This design was run with a modified .lib file in place of the original IHP SG13G2 PDK's. Gate delays, capacitances and power were changed (see the excerpt below), so these are not the results of the original IHP SG13G2. The PDK's .lef, .gds and wire RC files are unchanged.

## src/rtl/imem_loader.sv

```systemverilog
// imem_loader: receives a byte stream, packs it little-endian into 32-bit
// words and writes them to instruction memory. The core is held in reset
// until a load completes successfully.
// Optional feature: define IMEM_LOADER_CHECKSUM_EN to accept one trailing
// checksum byte. The load succeeds only if the 8-bit sum of every payload
// byte plus the checksum byte is zero.
module imem_loader #(
    parameter int ADDR_W = 8,
    parameter int DEPTH  = 256
) (
    input  logic              clk,
    input  logic              reset,
    input  logic              start,
    input  logic [ADDR_W:0]   len,
    input  logic              in_valid,
    input  logic [7:0]        in_data,
    output logic              in_ready,
    output logic              imem_we,
    output logic [ADDR_W-1:0] imem_addr,
    output logic [31:0]       imem_wdata,
    output logic              core_reset_n,
    output logic              busy,
    output logic              done,
    output logic              error
);

`ifdef IMEM_LOADER_CHECKSUM_EN
    typedef enum logic [2:0] {IDLE, RECV, WRITE, CHECK, DONE} state_t;
`else
    typedef enum logic [2:0] {IDLE, RECV, WRITE, DONE} state_t;
`endif

    localparam logic [ADDR_W:0] DEPTH_W = (ADDR_W+1)'(DEPTH);
    localparam logic [ADDR_W:0] ONE_W   = (ADDR_W+1)'(1);

    state_t            state;
    logic [ADDR_W:0]   len_q;
    logic [ADDR_W:0]   word_cnt;
    logic [1:0]        byte_cnt;
    logic [31:0]       asm_q;
    logic              xfer;
    logic [ADDR_W:0]   word_nxt;
`ifdef IMEM_LOADER_CHECKSUM_EN
    logic [7:0]        sum_q;
    logic [7:0]        sum_nxt;
`endif

    // in_ready is registered, so a transfer is a plain AND of the handshake
    assign xfer     = in_valid & in_ready;
    assign word_nxt = word_cnt + ONE_W;
`ifdef IMEM_LOADER_CHECKSUM_EN
    assign sum_nxt  = sum_q + in_data;
`endif

    // Load sequencer: state, counters, word assembly and all registered outputs
    always_ff @(posedge clk or negedge reset) begin
        if (!reset) begin
            state        <= IDLE;
            len_q        <= '0;
            word_cnt     <= '0;
            byte_cnt     <= '0;
            asm_q        <= '0;
`ifdef IMEM_LOADER_CHECKSUM_EN
            sum_q        <= '0;
`endif
            in_ready     <= 1'b0;
            imem_we      <= 1'b0;
            imem_addr    <= '0;
            imem_wdata   <= '0;
            core_reset_n <= 1'b0;
            busy         <= 1'b0;
            done         <= 1'b0;
            error        <= 1'b0;
        end else begin
            // write strobe is a single-cycle pulse, raised only on the 4th byte
            imem_we <= 1'b0;
            case (state)
                IDLE, DONE: begin
                    if (start) begin
                        len_q        <= len;
                        word_cnt     <= '0;
                        byte_cnt     <= '0;
                        asm_q        <= '0;
`ifdef IMEM_LOADER_CHECKSUM_EN
                        sum_q        <= '0;
`endif
                        done         <= 1'b0;
                        error        <= 1'b0;
                        core_reset_n <= 1'b0;
                        if (len > DEPTH_W) begin
                            // oversize program: refuse without touching memory
                            error    <= 1'b1;
                            busy     <= 1'b0;
                            in_ready <= 1'b0;
                            state    <= IDLE;
                        end else if (len == '0) begin
`ifdef IMEM_LOADER_CHECKSUM_EN
                            busy     <= 1'b1;
                            in_ready <= 1'b1;
                            state    <= CHECK;
`else
                            done         <= 1'b1;
                            core_reset_n <= 1'b1;
                            busy         <= 1'b0;
                            in_ready     <= 1'b0;
                            state        <= DONE;
`endif
                        end else begin
                            busy     <= 1'b1;
                            in_ready <= 1'b1;
                            state    <= RECV;
                        end
                    end
                end
                RECV: begin
                    if (xfer) begin
                        // shift in from the top: after 4 bytes byte 0 sits in 7:0
                        asm_q    <= {in_data, asm_q[31:8]};
                        byte_cnt <= byte_cnt + 2'd1;
`ifdef IMEM_LOADER_CHECKSUM_EN
                        sum_q    <= sum_nxt;
`endif
                        if (byte_cnt == 2'd3) begin
                            imem_we    <= 1'b1;
                            imem_addr  <= word_cnt[ADDR_W-1:0];
                            imem_wdata <= {in_data, asm_q[31:8]};
                            in_ready   <= 1'b0;
                            state      <= WRITE;
                        end
                    end
                end
                WRITE: begin
                    word_cnt <= word_nxt;
                    if (word_nxt == len_q) begin
`ifdef IMEM_LOADER_CHECKSUM_EN
                        in_ready <= 1'b1;
                        state    <= CHECK;
`else
                        done         <= 1'b1;
                        core_reset_n <= 1'b1;
                        busy         <= 1'b0;
                        state        <= DONE;
`endif
                    end else begin
                        in_ready <= 1'b1;
                        state    <= RECV;
                    end
                end
`ifdef IMEM_LOADER_CHECKSUM_EN
                CHECK: begin
                    if (xfer) begin
                        in_ready <= 1'b0;
                        busy     <= 1'b0;
                        if (sum_nxt == 8'd0) begin
                            done         <= 1'b1;
                            core_reset_n <= 1'b1;
                            state        <= DONE;
                        end else begin
                            error <= 1'b1;
                            state <= IDLE;
                        end
                    end
                end
`endif
                default: begin
                    in_ready <= 1'b0;
                    busy     <= 1'b0;
                    state    <= IDLE;
                end
            endcase
        end
    end

endmodule

```

## config.mk

```make
export PLATFORM = ihp-sg13g2
export DESIGN_NAME = imem_loader
export DESIGN_NICKNAME = d
export VERILOG_FILES = /design/src/rtl/imem_loader.sv
export SDC_FILE = /design/constraint.sdc
export NUM_CORES = 1
export LEC_CHECK = 0
export ABC_AREA = 1
export ABC_CLOCK_PERIOD_IN_PS = 2100
export BUFFER_PORTS_ARGS = -buffer_cell sg13g2_buf_2
export CORE_AREA = 18 18 132 135
export CTS_BUF_LIST = sg13g2_buf_8
export CTS_CLUSTER_DIAMETER = 60
export DETAILED_ROUTE_END_ITERATION = 7
export DIE_AREA = 0 0 150 153
export HOLD_SLACK_MARGIN = 0.03
export LIB_FILES = /design/modified/sg13g2_stdcell_typ_1p20V_25C.lib
export PLACE_DENSITY = 0.82
export SLEW_MARGIN = 20
export SYNTH_ARGS = -nofsm -noshare
export SYNTH_HDL_FRONTEND = slang
export SYNTH_SLANG_ARGS = --single-unit
```

## constraint.sdc

```tcl
create_clock -name clk -period 2.1 [get_ports clk]
set_clock_uncertainty 0.2 [all_clocks]
set_input_delay 0.21 -clock clk [delete_from_list [all_inputs] [get_ports clk]]
set_output_delay 0.21 -clock clk [all_outputs]
set_load 0.02 [all_outputs]
```

## ihp-sg13g2_excerpts/config.mk

```make
# Some lines of ihp-sg13g2/config.mk
# A value set with ?= is a default, which the design's own settings replace.
export DONT_USE_CELLS += \
sg13g2_lgcp_1 \
sg13g2_sighold \
sg13g2_slgcp_1 \
sg13g2_dfrbp_2
export IO_PLACER_V ?= Metal2
export IO_PLACER_H ?= Metal3
export MIN_ROUTING_LAYER    ?= Metal2
export MAX_ROUTING_LAYER    ?= Metal5
```

## ihp-sg13g2_excerpts/tech.lef

```lef
# Some lines of ihp-sg13g2/lef/sg13g2_tech.lef
LAYER Metal1
  TYPE ROUTING ;
  DIRECTION HORIZONTAL ;
  PITCH 0.42 ;
  WIDTH 0.16 ;
END Metal1
LAYER Metal2
  TYPE ROUTING ;
  DIRECTION VERTICAL ;
  PITCH 0.48 ;
  WIDTH 0.20 ;
END Metal2
LAYER Metal3
  TYPE ROUTING ;
  DIRECTION HORIZONTAL ;
  PITCH 0.42 ;
  WIDTH 0.20 ;
END Metal3
LAYER Metal4
  TYPE ROUTING ;
  DIRECTION VERTICAL ;
  PITCH 0.48 ;
  WIDTH 0.20 ;
END Metal4
LAYER Metal5
  TYPE ROUTING ;
  DIRECTION HORIZONTAL ;
  PITCH 0.42 ;
  WIDTH 0.20 ;
END Metal5
# Some lines of ihp-sg13g2/lef/sg13g2_stdcell.lef
SITE CoreSite
  CLASS CORE ;
  SIZE 0.48 BY 3.78 ;
END CoreSite
```

## ihp-sg13g2_excerpts/setRC.tcl

```tcl
# Some lines of ihp-sg13g2/setRC.tcl
# Resistance in kohm and capacitance in pF, per um of wire. Final timing uses extracted values instead.
set_layer_rc -layer Metal2 -resistance 2.53519E-03 -capacitance 1.69121E-04
set_layer_rc -layer Metal3 -resistance 1.54329E-03 -capacitance 1.82832E-04
set_layer_rc -layer Metal4 -resistance 6.31424E-04 -capacitance 1.66454E-04
set_layer_rc -layer Metal5 -resistance 6.84051E-04 -capacitance 8.57431E-05
set_wire_rc -signal -resistance 2.07259E-03 -capacitance 1.73072E-04
set_wire_rc -clock -resistance 2.48603E-03 -capacitance 1.44812E-04
```

## ihp-sg13g2_excerpts/modified/cells.lib

```liberty
/* Modified .lib (not the original IHP SG13G2 values) */
/* An excerpt, not the whole library; the values are the modified ones that the flow read. It holds,
   for a selection of cell families, the type with the most instances after synthesis (run 1). Some
   cells of the worst setup path after synthesis (run 1) are included. Delay tables are given for
   some arcs of that path, cut to the rows and columns near its slews and loads. The other tables
   are samples, cut to their first index points. Other cells, attributes and tables are omitted. */
/* /design/modified/sg13g2_stdcell_typ_1p20V_25C.lib (modified) */
library (sg13g2_stdcell_typ_1p20V_25C) {
  delay_model : table_lookup;
  capacitive_load_unit (1,pf);
  leakage_power_unit : "1pW";
  time_unit : "1ns";
  voltage_unit : "1V";
  nom_voltage : 1.2;
  power_lut_template (POWER_7x7ds1) {
    variable_1 : input_transition_time;
    variable_2 : total_output_net_capacitance;
  }
  lu_table_template (TIMING_DELAY_7x7ds1) {
    variable_1 : input_net_transition;
    variable_2 : total_output_net_capacitance;
  }
  power_lut_template (passive_POWER_7x1ds1) {
    variable_1 : input_transition_time;
  }
  cell (sg13g2_a21oi_1) {
    area : 9.072;
    cell_leakage_power : 115.622;
    pin (Y) {
      direction : "output";
      function : "!((A1*A2)+B1)";
      timing () {
        related_pin : "A1";
        timing_sense : negative_unate;
        timing_type : combinational;
        cell_rise (TIMING_DELAY_7x7ds1) {
          index_1 ("0.0186, 0.0966, 0.174");
          index_2 ("0.001, 0.0234");
          values ( \
            "0.0905367, 0.344897", \
            "0.14021, 0.407543", \
            "0.167402, 0.460212" \
          );
        }
      }
    }
    pin (A1) {
      direction : "input";
      capacitance : 0.00295364;
    }
    pin (A2) {
      direction : "input";
      capacitance : 0.0029885;
    }
    pin (B1) {
      direction : "input";
      capacitance : 0.00282072;
    }
  }
  cell (sg13g2_buf_1) {
    area : 7.2576;
    cell_leakage_power : 150.031;
    pin (X) {
      direction : "output";
      function : "A";
    }
    pin (A) {
      direction : "input";
      capacitance : 0.00228602;
    }
  }
  cell (sg13g2_buf_8) {
    area : 23.5872;
    pin (X) {
      direction : "output";
      function : "A";
      timing () {
        related_pin : "A";
        timing_sense : positive_unate;
        timing_type : combinational;
        cell_rise (TIMING_DELAY_7x7ds1) {
          index_1 ("0.0186, 0.0966, 0.174");
          index_2 ("0.001, 0.1872");
          values ( \
            "0.0782186, 0.180195", \
            "0.13115, 0.234773", \
            "0.165586, 0.271958" \
          );
        }
      }
    }
    pin (A) {
      direction : "input";
      capacitance : 0.00865144;
    }
  }
  cell (sg13g2_dfrbpq_1) {
    area : 48.9888;
    cell_leakage_power : 484.99;
    pin (Q) {
      direction : "output";
      function : "IQ";
      timing () {
        related_pin : "CLK";
        timing_sense : non_unate;
        timing_type : rising_edge;
        cell_rise (TIMING_DELAY_7x7ds1) {
          index_1 ("0.0186, 0.0966, 0.174");
          index_2 ("0.001, 0.0234, 0.039");
          values ( \
            "0.189138, 0.268083, 0.320495", \
            "0.234598, 0.314239, 0.366792", \
            "0.265658, 0.345152, 0.397692" \
          );
        }
      }
    }
    pin (CLK) {
      direction : "input";
      capacitance : 0.00288047;
      internal_power () {
        rise_power (passive_POWER_7x1ds1) {
          index_1 ("0.0186, 0.0966, 0.174");
          values ( \
            "0.00916884, 0.00884821, 0.00887013" \
          );
        }
      }
    }
    pin (D) {
      direction : "input";
      capacitance : 0.0014764;
    }
    pin (RESET_B) {
      direction : "input";
      capacitance : 0.00529013;
    }
    ff (IQ,IQN) {
      clear : "RESET_B'";
      clocked_on : "CLK";
      next_state : "D";
    }
  }
  cell (sg13g2_inv_1) {
    area : 5.4432;
    cell_leakage_power : 80.0141;
    pin (Y) {
      direction : "output";
      function : "!(A)";
    }
    pin (A) {
      direction : "input";
      capacitance : 0.0029248;
    }
  }
  cell (sg13g2_inv_2) {
    area : 7.2576;
    pin (Y) {
      direction : "output";
      function : "!(A)";
      timing () {
        related_pin : "A";
        timing_sense : negative_unate;
        timing_type : combinational;
        cell_rise (TIMING_DELAY_7x7ds1) {
          index_1 ("0.174, 0.3294");
          index_2 ("0.001, 0.0468");
          values ( \
            "0.0479387, 0.185722", \
            "0.0585502, 0.246021" \
          );
        }
      }
    }
    pin (A) {
      direction : "input";
      capacitance : 0.00578838;
    }
  }
  cell (sg13g2_mux2_1) {
    area : 18.144;
    cell_leakage_power : 256.193;
    pin (X) {
      direction : "output";
      function : "(!S*A0)+(S*A1)";
      timing () {
        related_pin : "A0";
        timing_sense : positive_unate;
        timing_type : combinational;
        cell_rise (TIMING_DELAY_7x7ds1) {
          index_1 ("0.0186, 0.0966, 0.174");
          index_2 ("0.001, 0.0234, 0.039");
          values ( \
            "0.113533, 0.215019, 0.278809", \
            "0.164568, 0.266532, 0.330461", \
            "0.199297, 0.302544, 0.366679" \
          );
        }
      }
    }
    pin (A0) {
      direction : "input";
      capacitance : 0.00336447;
    }
    pin (A1) {
      direction : "input";
      capacitance : 0.00349038;
    }
    pin (S) {
      direction : "input";
      capacitance : 0.00611088;
    }
  }
  cell (sg13g2_nand2_1) {
    area : 7.2576;
    cell_leakage_power : 66.6214;
    pin (Y) {
      direction : "output";
      function : "!(A*B)";
      internal_power () {
        related_pin : "B";
        rise_power (POWER_7x7ds1) {
          index_1 ("0.0186, 0.0966, 0.174");
          index_2 ("0.001, 0.0234, 0.039");
          values ( \
            "0.00159206, 0.00171248, 0.00169234", \
            "0.00146756, 0.00160138, 0.00160562", \
            "0.00156251, 0.00155105, 0.00158133" \
          );
        }
      }
    }
    pin (A) {
      direction : "input";
      capacitance : 0.00331882;
    }
    pin (B) {
      direction : "input";
      capacitance : 0.00342484;
    }
  }
  cell (sg13g2_nand2_2) {
    area : 10.8864;
    pin (Y) {
      direction : "output";
      function : "!(A*B)";
      timing () {
        related_pin : "A";
        timing_sense : negative_unate;
        timing_type : combinational;
        cell_rise (TIMING_DELAY_7x7ds1) {
          index_1 ("0.0186, 0.0966");
          index_2 ("0.001, 0.0468");
          values ( \
            "0.0202404, 0.0858262", \
            "0.0385822, 0.128058" \
          );
        }
      }
    }
    pin (A) {
      direction : "input";
      capacitance : 0.00643036;
    }
    pin (B) {
      direction : "input";
      capacitance : 0.0065701;
    }
  }
  cell (sg13g2_nand3_1) {
    area : 9.072;
    pin (Y) {
      direction : "output";
      function : "!(A*B*C)";
      timing () {
        related_pin : "C";
        timing_sense : negative_unate;
        timing_type : combinational;
        cell_fall (TIMING_DELAY_7x7ds1) {
          index_1 ("0.0186, 0.0966");
          index_2 ("0.001, 0.0234");
          values ( \
            "0.0565796, 0.190588", \
            "0.082064, 0.221525" \
          );
        }
      }
    }
    pin (A) {
      direction : "input";
      capacitance : 0.00331174;
    }
    pin (B) {
      direction : "input";
      capacitance : 0.00346091;
    }
    pin (C) {
      direction : "input";
      capacitance : 0.00342605;
    }
  }
  cell (sg13g2_nand4_1) {
    area : 10.8864;
    pin (Y) {
      direction : "output";
      function : "!(A*B*C*D)";
      timing () {
        related_pin : "A";
        timing_sense : negative_unate;
        timing_type : combinational;
        cell_fall (TIMING_DELAY_7x7ds1) {
          index_1 ("0.0186, 0.0966");
          index_2 ("0.001, 0.0234");
          values ( \
            "0.0565708, 0.233848", \
            "0.082451, 0.266806" \
          );
        }
      }
      timing () {
        related_pin : "B";
        timing_sense : negative_unate;
        timing_type : combinational;
        cell_fall (TIMING_DELAY_7x7ds1) {
          index_1 ("0.0186, 0.0966");
          index_2 ("0.001, 0.0234");
          values ( \
            "0.070511, 0.246706", \
            "0.0961335, 0.278413" \
          );
        }
      }
    }
    pin (A) {
      direction : "input";
      capacitance : 0.00330168;
    }
    pin (B) {
      direction : "input";
      capacitance : 0.00346189;
    }
    pin (C) {
      direction : "input";
      capacitance : 0.00348343;
    }
    pin (D) {
      direction : "input";
      capacitance : 0.00344924;
    }
  }
  cell (sg13g2_o21ai_1) {
    area : 9.072;
    cell_leakage_power : 112.71;
    pin (Y) {
      direction : "output";
      function : "!((A1+A2)*B1)";
      timing () {
        related_pin : "A1";
        timing_sense : negative_unate;
        timing_type : combinational;
        cell_rise (TIMING_DELAY_7x7ds1) {
          index_1 ("0.0186, 0.0966");
          index_2 ("0.001, 0.0234, 0.039");
          values ( \
            "0.0942465, 0.315314, 0.466687", \
            "0.134441, 0.361005, 0.512778" \
          );
        }
      }
      internal_power () {
        related_pin : "B1";
        rise_power (POWER_7x7ds1) {
          index_1 ("0.0186, 0.0966");
          index_2 ("0.001, 0.0234");
          values ( \
            "0.00100116, 0.00130476", \
            "0.000910496, 0.00116523" \
          );
        }
      }
    }
    pin (A1) {
      direction : "input";
      capacitance : 0.00421444;
    }
    pin (A2) {
      direction : "input";
      capacitance : 0.00417575;
    }
    pin (B1) {
      direction : "input";
      capacitance : 0.00401204;
    }
  }
}
```

The following results are with the modified .lib, not the original.
* After elaboration in Yosys (flattened, before gate mapping)
Index checks and enable logic that the tools add are counted.
** Storage, ports and cells
- Bits in registers :: 100
- Output and inout port bits :: 46
- Logic and storage cells :: 73
** Cells by class
- Add/subtract/negate cells :: 2
- Order comparisons :: 1
- Equal/unequal tests :: 10
- Multiplexer cells :: 33
- Bitwise operators :: 2
- Reduce and logical (&&, ||, !) cells :: 13
** Operator list (number)
- 2-to-1 mux 32 bit :: 2
- case mux 32 bit (2 select lines) :: 1
- case mux 9 bit (2 select lines) :: 1
- 2-to-1 mux 1 bit :: 15
- AND reduction 3 bit :: 5
- 2-to-1 mux 2 bit :: 5
- != test 2 bit (second input constant) :: 5
- adder 9 x 1 -> 9 bit (second input constant) :: 1
- equality test 9 bit :: 1
- greater-than comparator 9 bit (second input constant) :: 1
- zero test 9 bit :: 1
- 2-to-1 mux 3 bit :: 3
- 2-to-1 mux 9 bit :: 1
- case mux 3 bit (3 select lines) :: 1
- equality test 3 x 2 -> 1 bit (second input constant) :: 2
- case mux 1 bit (3 select lines) :: 2
- case mux 2 bit (2 select lines) :: 1
- AND reduction 2 bit :: 2
- AND reduction 4 bit :: 1
- nonzero test 2 bit :: 2
- equality test 3 x 1 -> 1 bit (second input constant) :: 1
- zero test 3 bit :: 1
- adder 2 x 1 -> 2 bit (second input constant) :: 1
- equality test 2 bit (second input constant) :: 1
- other kinds (4) :: 4

* Depth between registers and ports, before layout
Gate-level depths: netlist (run 1).
- Word-level depth :: 5
- Mapped depth :: 17
- Depth with buffers taken out :: 17

* Worst setup path after synthesis (run 1)
OpenSTA, ideal clock, no wires.
- Path kind :: flip-flop to flip-flop
- From :: reg word_cnt[0]
- To :: reg in_ready
- Arrival time :: 1.417 ns
- Setup slack :: 0.339 ns
- Stages on the path, launching flop included :: 14
- Clock period less this slack :: 1.761 ns
- Path through :: dfrbpq_1 -> buf_8 -> nand4_1 -> inv_1 -> nand4_1 -> inv_2 -> nand2_2 -> nand2_2 -> nand3_1 -> nand2_1 -> nand3_1 -> nand2_1 -> nand2_1 -> nand2_1
** Between the ends
- Word-level cells in the longest chain between the ends :: 4
** RTL lines
- start, declared :: line 38 : logic [ADDR_W:0] word_cnt;
- start signal, assigned :: line 133 : word_cnt <= word_nxt;
- adder 9 x 1 -> 9 bit :: line 50 : assign word_nxt = word_cnt + ONE_W;
- equality test 9 bit :: line 134 : if (word_nxt == len_q) begin
- != test 2 bit (no line)
- AND reduction 4 bit (no line)
- end signal, assigned :: line 66 : in_ready <= 1'b0;
- end signal, assigned :: line 127 : in_ready <= 1'b0;
- end signal, assigned :: line 145 : in_ready <= 1'b1;
- end, declared :: line 17 : output logic in_ready,
Every way passes these cells.
A chain may end at the register's enable or synchronous reset.

* Worst setup path after layout (run 1)
- From :: reg word_cnt[0]
- To :: reg busy
** Between the ends
- Word-level cells in the longest chain between the ends :: 4
** RTL lines
- adder 9 x 1 -> 9 bit :: line 50
- equality test 9 bit :: line 134
- != test 2 bit (no line)
- AND reduction 3 bit (no line)
- end signal, assigned :: line 71 : busy <= 1'b0;
- end signal, assigned :: line 141 : busy <= 1'b0;
- end signal, assigned :: line 167 : busy <= 1'b0;
- end, declared :: line 22 : output logic busy,
Every way passes these cells.

* Cells and area after synthesis (run 1), for the excerpt's cell types
** Instances and area
- nand2_1 :: number 130, total area 943.5 sq um
- dfrbpq_1 :: number 91, total area 4458.0 sq um
- o21ai_1 :: number 76, total area 689.5 sq um
- inv_1 :: number 70, total area 381.0 sq um
- nand3_1 :: number 27, total area 244.9 sq um
- buf_1 :: number 12, total area 87.1 sq um
- mux2_1 :: number 8, total area 145.2 sq um
- nand4_1 :: number 5, total area 54.4 sq um
- nand2_2 :: number 3, total area 32.7 sq um
- a21oi_1 :: number 2, total area 18.1 sq um
- buf_8 :: number 1, total area 23.6 sq um
- inv_2 :: number 1, total area 7.3 sq um
- types not in the excerpt (6) :: number 14, total area 145.2 sq um
- total :: number 440, total area 7230.4 sq um

* Slew, load and delay along the worst setup path after synthesis (run 1)
OpenSTA, ideal clock, no wires.
** Start of the path
- Path kind :: flip-flop to flip-flop
- Clock arrival at the launching flip-flop :: 0.0000 ns
** Arcs
- dfrbpq_1 :: pins CLK -> Q, edge in and out rise -> rise, input slew 0.0000 ns, fanout 1, load capacitance 0.0088 pF, cell delay 0.2057 ns, arrival at the output 0.2057 ns
- buf_8 :: pins A -> X, edge in and out rise -> rise, input slew 0.0570 ns, fanout 8, load capacitance 0.0285 pF, cell delay 0.1194 ns, arrival at the output 0.3252 ns
- nand4_1 :: pins B -> Y, edge in and out rise -> fall, input slew 0.0411 ns, fanout 4, load capacitance 0.0127 pF, cell delay 0.1707 ns, arrival at the output 0.4959 ns
- inv_1 :: pins A -> Y, edge in and out fall -> rise, input slew 0.1764 ns, fanout 1, load capacitance 0.0033 pF, cell delay 0.0712 ns, arrival at the output 0.5670 ns
- nand4_1 :: pins A -> Y, edge in and out rise -> fall, input slew 0.0579 ns, fanout 4, load capacitance 0.0155 pF, cell delay 0.1866 ns, arrival at the output 0.7537 ns
- inv_2 :: pins A -> Y, edge in and out fall -> rise, input slew 0.2028 ns, fanout 3, load capacitance 0.0132 pF, cell delay 0.0892 ns, arrival at the output 0.8429 ns
- nand2_2 :: pins A -> Y, edge in and out rise -> fall, input slew 0.0743 ns, fanout 4, load capacitance 0.0161 pF, cell delay 0.0800 ns, arrival at the output 0.9229 ns
- nand2_2 :: pins A -> Y, edge in and out fall -> rise, input slew 0.0672 ns, fanout 2, load capacitance 0.0067 pF, cell delay 0.0417 ns, arrival at the output 0.9646 ns
- nand3_1 :: pins A -> Y, edge in and out rise -> fall, input slew 0.0353 ns, fanout 1, load capacitance 0.0033 pF, cell delay 0.0629 ns, arrival at the output 1.0275 ns
- nand2_1 :: pins B -> Y, edge in and out fall -> rise, input slew 0.0555 ns, fanout 1, load capacitance 0.0036 pF, cell delay 0.0464 ns, arrival at the output 1.0739 ns
- nand3_1 :: pins C -> Y, edge in and out rise -> fall, input slew 0.0349 ns, fanout 6, load capacitance 0.0227 pF, cell delay 0.1927 ns, arrival at the output 1.2666 ns
- nand2_1 :: pins A -> Y, edge in and out fall -> rise, input slew 0.2036 ns, fanout 1, load capacitance 0.0034 pF, cell delay 0.0683 ns, arrival at the output 1.3349 ns
- nand2_1 :: pins A -> Y, edge in and out rise -> fall, input slew 0.0565 ns, fanout 1, load capacitance 0.0033 pF, cell delay 0.0512 ns, arrival at the output 1.3861 ns
- nand2_1 :: pins A -> Y, edge in and out fall -> rise, input slew 0.0453 ns, fanout 1, load capacitance 0.0015 pF, cell delay 0.0311 ns, arrival at the output 1.4172 ns
** End of the path
- Arrival time :: 1.4172 ns
- Data required time :: 1.7563 ns
- Setup slack :: 0.3392 ns

The following results are with the modified .lib, not the original.
==> results of run 1 <==
[worst max-delay path, stage by stage (launching register included)]
cell and delay, ns:
dfrbpq_1 0.34, nand3_1 0.17, inv_1 0.10, nand3_1 0.16, nand2_1 0.11, nand2b_1 0.08, nand2_1 0.04, nand3_1 0.09
inv_1 0.06, nand3_1 0.07, inv_1 0.05, nand3_1 0.08, buf_4 0.15, nand2_2 0.04, nand2_1 0.06, nand2_1 0.03
[timing repair]
item / in CTS / in global routing
endpoints found under the setup margin: 0 / 20
setup buffers: 0 / 3
gates resized for setup: 0 / 3
hold buffers: 18 / 0
endpoints found under the hold margin: 27 / 0
[registers in the layout, summed over array words and instances, names as in the netlist]
signal      count
byte_cnt        2
imem_wdata     32
word_cnt        9
state           2
error           1
asm_q          24
busy            1
imem_we         1
imem_addr       8
len_q           9
done            1
in_ready        1
[kinds of logic (layout without fill, tap and decap cells)]
family          after synthesis  count (layout)
mux                           8               8
flops                        91              91
compound gates               79              79
simple gates                173             173
buf+inv                      89             223
[final timing paths]
| check | start | slack [ns] | endpoint |
|---|---|---|---|
| max | word_cnt[0]$_DFFE_PN0P_ | 0.14 | busy$_DFFE_PN0P_ |
| min | in_valid | 0.08 | byte_cnt[0]$_DFFE_PN0P_ |
| max reg2reg | word_cnt[0]$_DFFE_PN0P_ | 0.14 | busy$_DFFE_PN0P_ |
| min reg2reg | busy$_DFFE_PN0P_ | 0.16 | busy$_DFFE_PN0P_ |
| max in group asynchronous | reset | 0.57 | asm_q[16]$_DFFE_PN0P_ |
| min in group asynchronous | reset | 0.54 | error$_DFFE_PN0P_ |
[per-layer routing]
layer,global-route usage,part of all wire
Metal3,0.1113,0.40
Metal4,0.0009745,0.039
Metal2,0.2128,0.56
Metal5,0,0
[placed cells by master (no fill, tap or decap)]
cell and n:
buf_4 2, nand2b_2 1, nand4_1 5, nand2_2 4, inv_1 75, nand2b_1 6
mux2_1 8, dlygate4sd3_1 18, buf_2 74, nand3b_1 1, inv_2 1, dfrbpq_1 91
a21o_1 1, a21oi_1 2, buf_8 18, nand2_1 129, o21ai_1 76, nand3_1 27
buf_1 35
[stage by stage]
step / worst slack [ns] / power (mW)
after global placement: 0.2198 / 3.570
after CTS: 0.07184 / 4.551
final: 0.1406 / 4.526
after detailed placement: 0.08741 / 3.627
after floorplan: 0.3392 / 3.248
after global routing: 0.0009481 / 4.767
[area by class of cell]
class / instances / area share
sequential: 91 / 0.5082
multi-input combinational: 260 / 0.2538
timing repair buffer: 130 / 0.1450
clock buffer: 17 / 0.04571
inverter: 71 / 0.04426
clock inverter: 5 / 0.003102
[power by group]
part / total [mW] / internal, mW / switching [mW]
Clock: 0.907 / 0.485 / 0.422
Sequential: 2.63 / 2.45 / 0.179
Combinational: 0.987 / 0.311 / 0.676
==> flow_summary.ini, run 1 <==
[status]
status = finished, violations left
violations = max-fanout violations

[sta]
max_freq_ghz = 0.5104
rsz0062_at_grt = false
post-route-period-util = 0.9330
fin_hold_ws_ns = 0.08001
timing.final.crit_period_ns = 1.959
drv_fanout = 1
drv_slew = 0
worst_pin_slew_ns = 0.3453
setup_viol = 0
fin_tns_setup_ns = 0
hold_viol_final = 0
relSlewSlack = 0.8623

[final_layout]
final_util = 0.6800
seqCellArea_mm2 = 0.004458
final_nets = 592
fin_cells = 574
area_growth_pct = 21.33
fillCellCount = 609
multi_input_area_mm2 = 0.002226
drive_gt1_frac = 0.1742
final_area_mm2 = 0.008773
diodes = 0

[die]
die_h_um = 153
core_mm2 = 0.01290
start_util = 0.5605
die-area_mm2 = 0.02295
ios = 67
fp-row-count = 30
die_width_um = 150
taps = 0

[synth]
yosysUniqueCellTypes = 18
yosys_warnings = 1
synth_area_leaders = dfrbpq_1 62%, nand2_1 13%, o21ai_1 9.5%
synth_comb_area_leader = simple AND/OR/NAND/NOR gates
post-synth-top-count-cell = nand2_1
synth-seq-cells = 91
yosysTopAreaCell = dfrbpq_1
yosys-top-cells-count = 130 x nand2_1, 91 x dfrbpq_1, 76 x o21ai_1
synth-seq-area-share = 0.6166
synth_fp_nets = 461
avgSynthCellArea_um2 = 16.43
synth_simple_gate_area_frac = 0.1877
synth_cells = 440
yosys_most_used_dff = dfrbpq_1
synth_top_area_frac = 0.6166
synth_xor_area_frac = 0
synth-compound-area-share = 0.09962
synth_area_mm2 = 0.007230
synthMuxAreaShare = 0.02008

[setup_path]
arrival_ns = 1.96
criticalPathCategory = reg -> reg
r2r_cells = 15
cp_data_required_time_ns = 2.10
worstSetupEndpointType = register
worst_setup_path_start_kind = register
worstPathMaxFanout = 8

[global_route]
grt_start_max_net_pins = 17
grt_pass1_wl_mm = 20.80
gr-total-overflow = 0
antenna_found_initial = 0
grt_pass1_vias = 3300
track_usage = 0.07879

[worst_hold_path]
min_path_cells = 5
hold_path_class = in -> reg

[detailed_routing]
drt_pass1_iterations = 4
metal4WireLength_um = 493
route.final.wire_length_mm = 12.74
routedLengthmetal2_mm = 7.184
route.metal3.wl_mm = 5.064
num_vias = 3331
drc = 0
final_antenna_net_count = 0
viasPerCell = 5.803
wire_per_inst_um = 22.20
drtIter0Drc = 160

[cts]
clockBufferDepth = 2
cts_tree = done
cts_buffers = 17
htree_num_levels = 4
insertion_delay_ns = 0.34
cts.sinks = 91
root_buffer = buf_8
clkTransAtPathRegs_ns = 0.05

[pwr]
p_leak_nw = 333.7
powerDensity_mw_per_mm2 = 515.9
peakVddDrop_mv = 6.381

[run]
cap_violations = 0

[place]
port_buffers = 66
placed_cells = 531
gp_congestion = 0.4881
dpl.hpwl_mm = 9.634
dpl_cell_area_mm2 = 0.008014
No activity file was read; power rests on OpenSTA's default activity.
==> run 2: changes to the inputs <==
Settings changed: PLACE_DENSITY 0.82 to default, PLACE_DENSITY_LB_ADDON from default to 0.25.
The following results are with the modified .lib, not the original.
==> flow_summary.ini, run 2 (synthesis results as in run 1) <==
[status]
status = finished, violations left
violations = max-fanout violations

[setup_path]
worst_path_max_delay_cell = dfrbpq_1
arrival_ns = 1.93
cp_num_buf_inv = 3
worstSetupEndpointType = register
worstPathMaxFanout = 6
criticalPathCategory = reg -> reg
max_stage_delay_ns = 0.29
path_cells = nand4_1 > inv_1 > nand4_1 > inv_2 > nand2_2 > nand2_2 > nand3_1 > nand2_1 > nand3_1 > buf_4 > nand2_2 > nand2_1 > nand2_1
cpLargestDelayFamily = simple AND/OR/NAND/NOR gates
cp_data_required_time_ns = 2.09
crit-reg2reg-launch = word_cnt[3]$_DFFE_PN0P_
worst_setup_path_start_kind = register
cp-startpoint = word_cnt[3]$_DFFE_PN0P_

[detailed_routing]
drtIter0Drc = 201
route.final.wire_length_mm = 12.33
viasPerCell = 5.556
routedLengthmetal2_mm = 7.091
route.metal3.wl_mm = 4.969
final_antenna_net_count = 0
metal4WireLength_um = 269
num_vias = 3206
drt_pass1_iterations = 4
drc = 0
wire_per_inst_um = 21.37

[final_layout]
drive_gt1_frac = 0.1698
area_growth_pct = 21.53
diodes = 0
final_cell_mix = 129 x nand2_1, 90 x dfrbpq_1, 76 x o21ai_1, 75 x inv_1, 70 x buf_2
top_register = imem_wdata
fillCellCount = 622
largest_reg_flops = 32
final_nets = 595
final_common_cell = nand2_1
final_area_mm2 = 0.008787
fin_cells = 577
top_regs = imem_wdata (32), asm_q (24)

[sta]
fin_ws_ns = 0.1675
hold_viol_final = 0
fin_tns_setup_ns = 0
drv_fanout = 1
post-route-period-util = 0.9202
setup_viol = 0
timing.final.crit_period_ns = 1.933
worst_pin_slew_ns = 0.3165
drv_slew = 0
relSlewSlack = 0.8738
max_freq_ghz = 0.5175
rsz0062_at_grt = false

[place]
gp_congestion = 0.4729
dp_slack_ns = 0.05137
dpl.hpwl_mm = 9.471
placed_cells = 532
dpl_cell_area_mm2 = 0.008016
port_buffers = 66

[pwr]
peakVddDrop_mv = 6.213
powerDensity_mw_per_mm2 = 511.9
p_leak_nw = 330.2

[cts]
insertion_delay_ns = 0.33
cts_buffers = 17
htree_num_levels = 4
root_buffer = buf_8
clockBufferDepth = 2
cts_tree = done
clkTransAtPathRegs_ns = 0.05
cts.sinks = 91

[die]
ios = 67
die_width_um = 150
die-area_mm2 = 0.02295
core_mm2 = 0.01290
die_h_um = 153
start_util = 0.5605
fp-row-count = 30
taps = 0

[worst_hold_path]
hold_path_class = in -> reg
hp-start = in_valid

[global_route]
grt_pass1_vias = 3337
grt_start_max_net_pins = 17
track_usage = 0.07587
antenna_found_initial = 0
grt_pass1_wl_mm = 20.08
gr-total-overflow = 0

[run]
cap_violations = 0
run 2: cell types whose count changed in the layout (fill, tap and decap cells not counted):
| cell | delta |
|---|---|
| buf_1 | +6 |
| dfrbpq_1 | -1 |
| buf_2 | -4 |
| buf_8 | -1 |
| dfrbpq_2 | +1 |
| buf_4 | +2 |
run 2: timing repair:
item,4_1_cts,5_1_grt
gates resized for setup,0,2
setup buffers,0,5
endpoints found under the setup margin,0,6
hold buffers,18,0
endpoints found under the hold margin,29,0
run 2: path summary, 6_finish.rpt:
check                                                   to  slack, ns  depth (start not counted)
worst max-delay path                      done$_DFFE_PN0P_       0.17                         13
worst min-delay path               byte_cnt[0]$_DFFE_PN0P_       0.09                          5
worst max register to register            done$_DFFE_PN0P_       0.17                         13
worst min register to register       asm_q[13]$_DFFE_PN0P_       0.16                          2
max in group asynchronous       imem_wdata[13]$_DFFE_PN0P_       0.53                          4
min in group asynchronous             len_q[8]$_DFFE_PN0P_       0.53                          2
run 2: cell type report:
cell class | instances | area, µm² | share of cell area
clock inverter | 5 | 27.22 | 0.003097
inverter | 71 | 388.3 | 0.04419
sequential | 91 | 4460 | 0.5075
multi-input combinational | 260 | 2226 | 0.2534
timing repair buffer | 133 | 1285 | 0.1462
clock buffer | 17 | 401.0 | 0.04563
run 2: per-stage QoR:
| step | hold WS, ns | util | total power [mW] |
|---|---|---|---|
| 6_report | 0.08928 | 0.6812 | 4.498 |
| 3_5_place_dp | 0.1486 | 0.6214 | 3.615 |
| 3_3_place_gp | 0.1391 | 0.6214 | 3.576 |
| 5_1_grt | 0.1078 | 0.6812 | 4.744 |
| 4_1_cts | 0.08307 | 0.6774 | 4.532 |
| 2_1_floorplan | 0.1274 | - | 3.248 |
run 2: layer usage:
layer	GRT usage	part of all wire
Metal4	0	0.022
Metal5	0	0
Metal2	0.2004	0.58
Metal3	0.1116	0.40
run 2: worst reg2reg max path, stage by stage, from the launching register on:
cell      delay, ns
dfrbpq_1       0.29
nand4_1        0.21
inv_1          0.08
nand4_1        0.23
inv_2          0.11
nand2_2        0.10
nand2_2        0.05
nand3_1        0.08
nand2_1        0.06
nand3_1        0.08
buf_4          0.16
nand2_2        0.04
nand2_1        0.06
nand2_1        0.03
run 2: power breakdown:
group,internal [mW],switching [mW]
logic,0.309,0.663
registers,2.45,0.170
clock network,0.484,0.418
total,3.25,1.25
==> run 3: changes to the inputs <==
Settings changed: BUFFER_PORTS_ARGS -buffer_cell sg13g2_buf_2 to default, CORE_AREA 18 18 132 135 to 18 18 129 132, DIE_AREA 0 0 150 153 to 0 0 147 150, DONT_BUFFER_PORTS from default to 1.
The following results are with the modified .lib, not the original.
==> flow_summary.ini, run 3 (synthesis results as in run 1) <==
[status]
status = finished, violations left
violations = max-fanout violations

[detailed_routing]
drt_pass1_iterations = 4
drtIter0Drc = 133
viasPerCell = 5.837
drc = 0
final_antenna_net_count = 0
route.final.wire_length_mm = 11.50
num_vias = 2930
wire_per_inst_um = 22.90

[final_layout]
final_util = 0.6778
final_nets = 520
top_register = imem_wdata
diodes = 0
largest_reg_flops = 32
top_regs = imem_wdata (32), asm_q (24)
fillCellCount = 533
area_growth_pct = 13.45
drive_gt1_frac = 0.05578
final_cell_mix = 130 x nand2_1, 91 x dfrbpq_1, 76 x o21ai_1, 75 x inv_1, 31 x buf_1
final_common_cell = nand2_1

[sta]
fin_ws_ns = 0.1407
drv_slew = 0
timing.final.crit_period_ns = 1.959
worst_pin_slew_ns = 0.2868
hold_viol_final = 0
max_freq_ghz = 0.5104
setup_viol = 0
post-route-period-util = 0.9330
relSlewSlack = 0.8856
drv_fanout = 3
fin_hold_ws_ns = 0.1151

[place]
dpl.hpwl_mm = 8.160
gp_congestion = 0.5003
port_buffers = 0
dp_slack_ns = 0.08988

[setup_path]
arrival_ns = 1.95
worstPathMaxFanout = 8
path_cells = nand4_1 > inv_1 > nand4_1 > inv_2 > nand2_2 > nand2_1 > nand3_1 > nand2_1 > nand3_1 > buf_4 > nand2_2 > nand2_1 > nand2_1
cp_data_required_time_ns = 2.09
critPathMostFrequentCell = nand2_1
max_stage_delay_ns = 0.33
criticalPathCategory = reg -> reg
worst_path_max_delay_cell = dfrbpq_1
worstSetupEndpointType = register
worst_setup_path_start_kind = register

[cts]
cts.repair.resized = 0
cts.sinks = 91
clockBufferDepth = 2
cts_tree = done
insertion_delay_ns = 0.33
root_buffer = buf_8
htree_num_levels = 4
cts_buffers = 17
clkTransAtPathRegs_ns = 0.05

[die]
die_width_um = 147
die_h_um = 150
fp-row-count = 29
core_mm2 = 0.01210
start_util = 0.5975
ios = 67
taps = 0
die-area_mm2 = 0.02205

[pwr]
p_leak_nw = 315.6
p_sw_frac = 0.2786
switchingPower_mw = 1.226
internal_power_mw = 3.173
power_mw = 4.399
combPwrFrac = 0.163
powerDensity_mw_per_mm2 = 536.3
p_seq_frac = 0.631
clkPwrFrac = 0.206
peakVddDrop_mv = 5.610

[global_route]
grt_pass1_vias = 2972
top_usage_layer = Metal2
grt_pass1_wl_mm = 18.66
grt_start_max_net_pins = 92
metal3_usage = 0.1093
gr-total-overflow = 0
use_metal2 = 0.2034
antenna_found_initial = 0
track_usage = 0.07533
grt_use_metal4 = 0.001505

[run]
cap_violations = 0

[worst_hold_path]
hold_path_class = in -> reg
run 3: cell count changes in the layout (fill, tap and decap cells not counted):
cell	change
buf_1	-10
buf_16	+2
buf_2	-68
buf_4	-2
dfrbpq_1	+1
dfrbpq_2	-1
dlygate4sd3_1	+3
nand2_1	+1
nand2_2	-1
run 3: power by group through the flow:
stage / Sequential, mW / Clock (mW) / Combinational, mW
finish: 2.77 / 0.907 / 0.718
global route: 2.82 / 1.01 / 0.829
CTS: 2.79 / 0.932 / 0.687
detailed placement: 2.81 / 0 / 0.646
global placement: 2.81 / 0 / 0.622
floorplan: 2.73 / 0 / 0.521
run 3: layer usage:
metal,vias up,wire length [µm]
Metal1,1585,-
Metal2,1298,6466
Metal3,47,4765
Metal4,0,263
Metal5,-,0
run 3: stage by stage:
stage / setup TNS, ns / cells / area (µm²)
floorplan: 0 / 440 / 7230
global placement: 0 / 451 / 7290
detailed placement: 0 / 451 / 7290
CTS: 0 / 493 / 8045
global route: -0.02900 / 502 / 8203
finish: 0 / 502 / 8203
run 3: path summary, 6_finish.rpt:
check	slack (ns)	end	from	cells past startpoint
max in group asynchronous	0.82	asm_q[31]$_DFFE_PN0P_	reset	3
setup reg to reg	0.14	done$_DFFE_PN0P_	word_cnt[0]$_DFFE_PN0P_	13
hold / removal	0.12	byte_cnt[1]$_DFFE_PN0P_	start	4
hold reg to reg	0.16	asm_q[18]$_DFFE_PN0P_	asm_q[26]$_DFFE_PN0P_	2
min in group asynchronous	0.66	word_cnt[7]$_DFFE_PN0P_	reset	2
setup / recovery	0.14	done$_DFFE_PN0P_	word_cnt[0]$_DFFE_PN0P_	13
run 3: critical path, delay by kind of cell, from the launching register on:
kind / cells / cell delay, ns
buf+inv: 3 / 0.34
flops: 1 / 0.33
simple gates: 10 / 0.95
run 3: final cells by class:
cell class	count	area [µm²]	share of cell area
Clock buffer	17	401.0	0.04888
Clock inverter	5	27.22	0.003318
Inverter	71	388.3	0.04733
Multi-Input combinational cell	260	2223	0.2710
Sequential cell	91	4458	0.5435
Timing Repair Buffer	58	705.8	0.08604
run 3: repair_timing:
action,CTS,global route
hold buffers,20,3
setup buffers,0,6
setup endpoints to repair,0,4
endpoints found under the hold margin,121,32
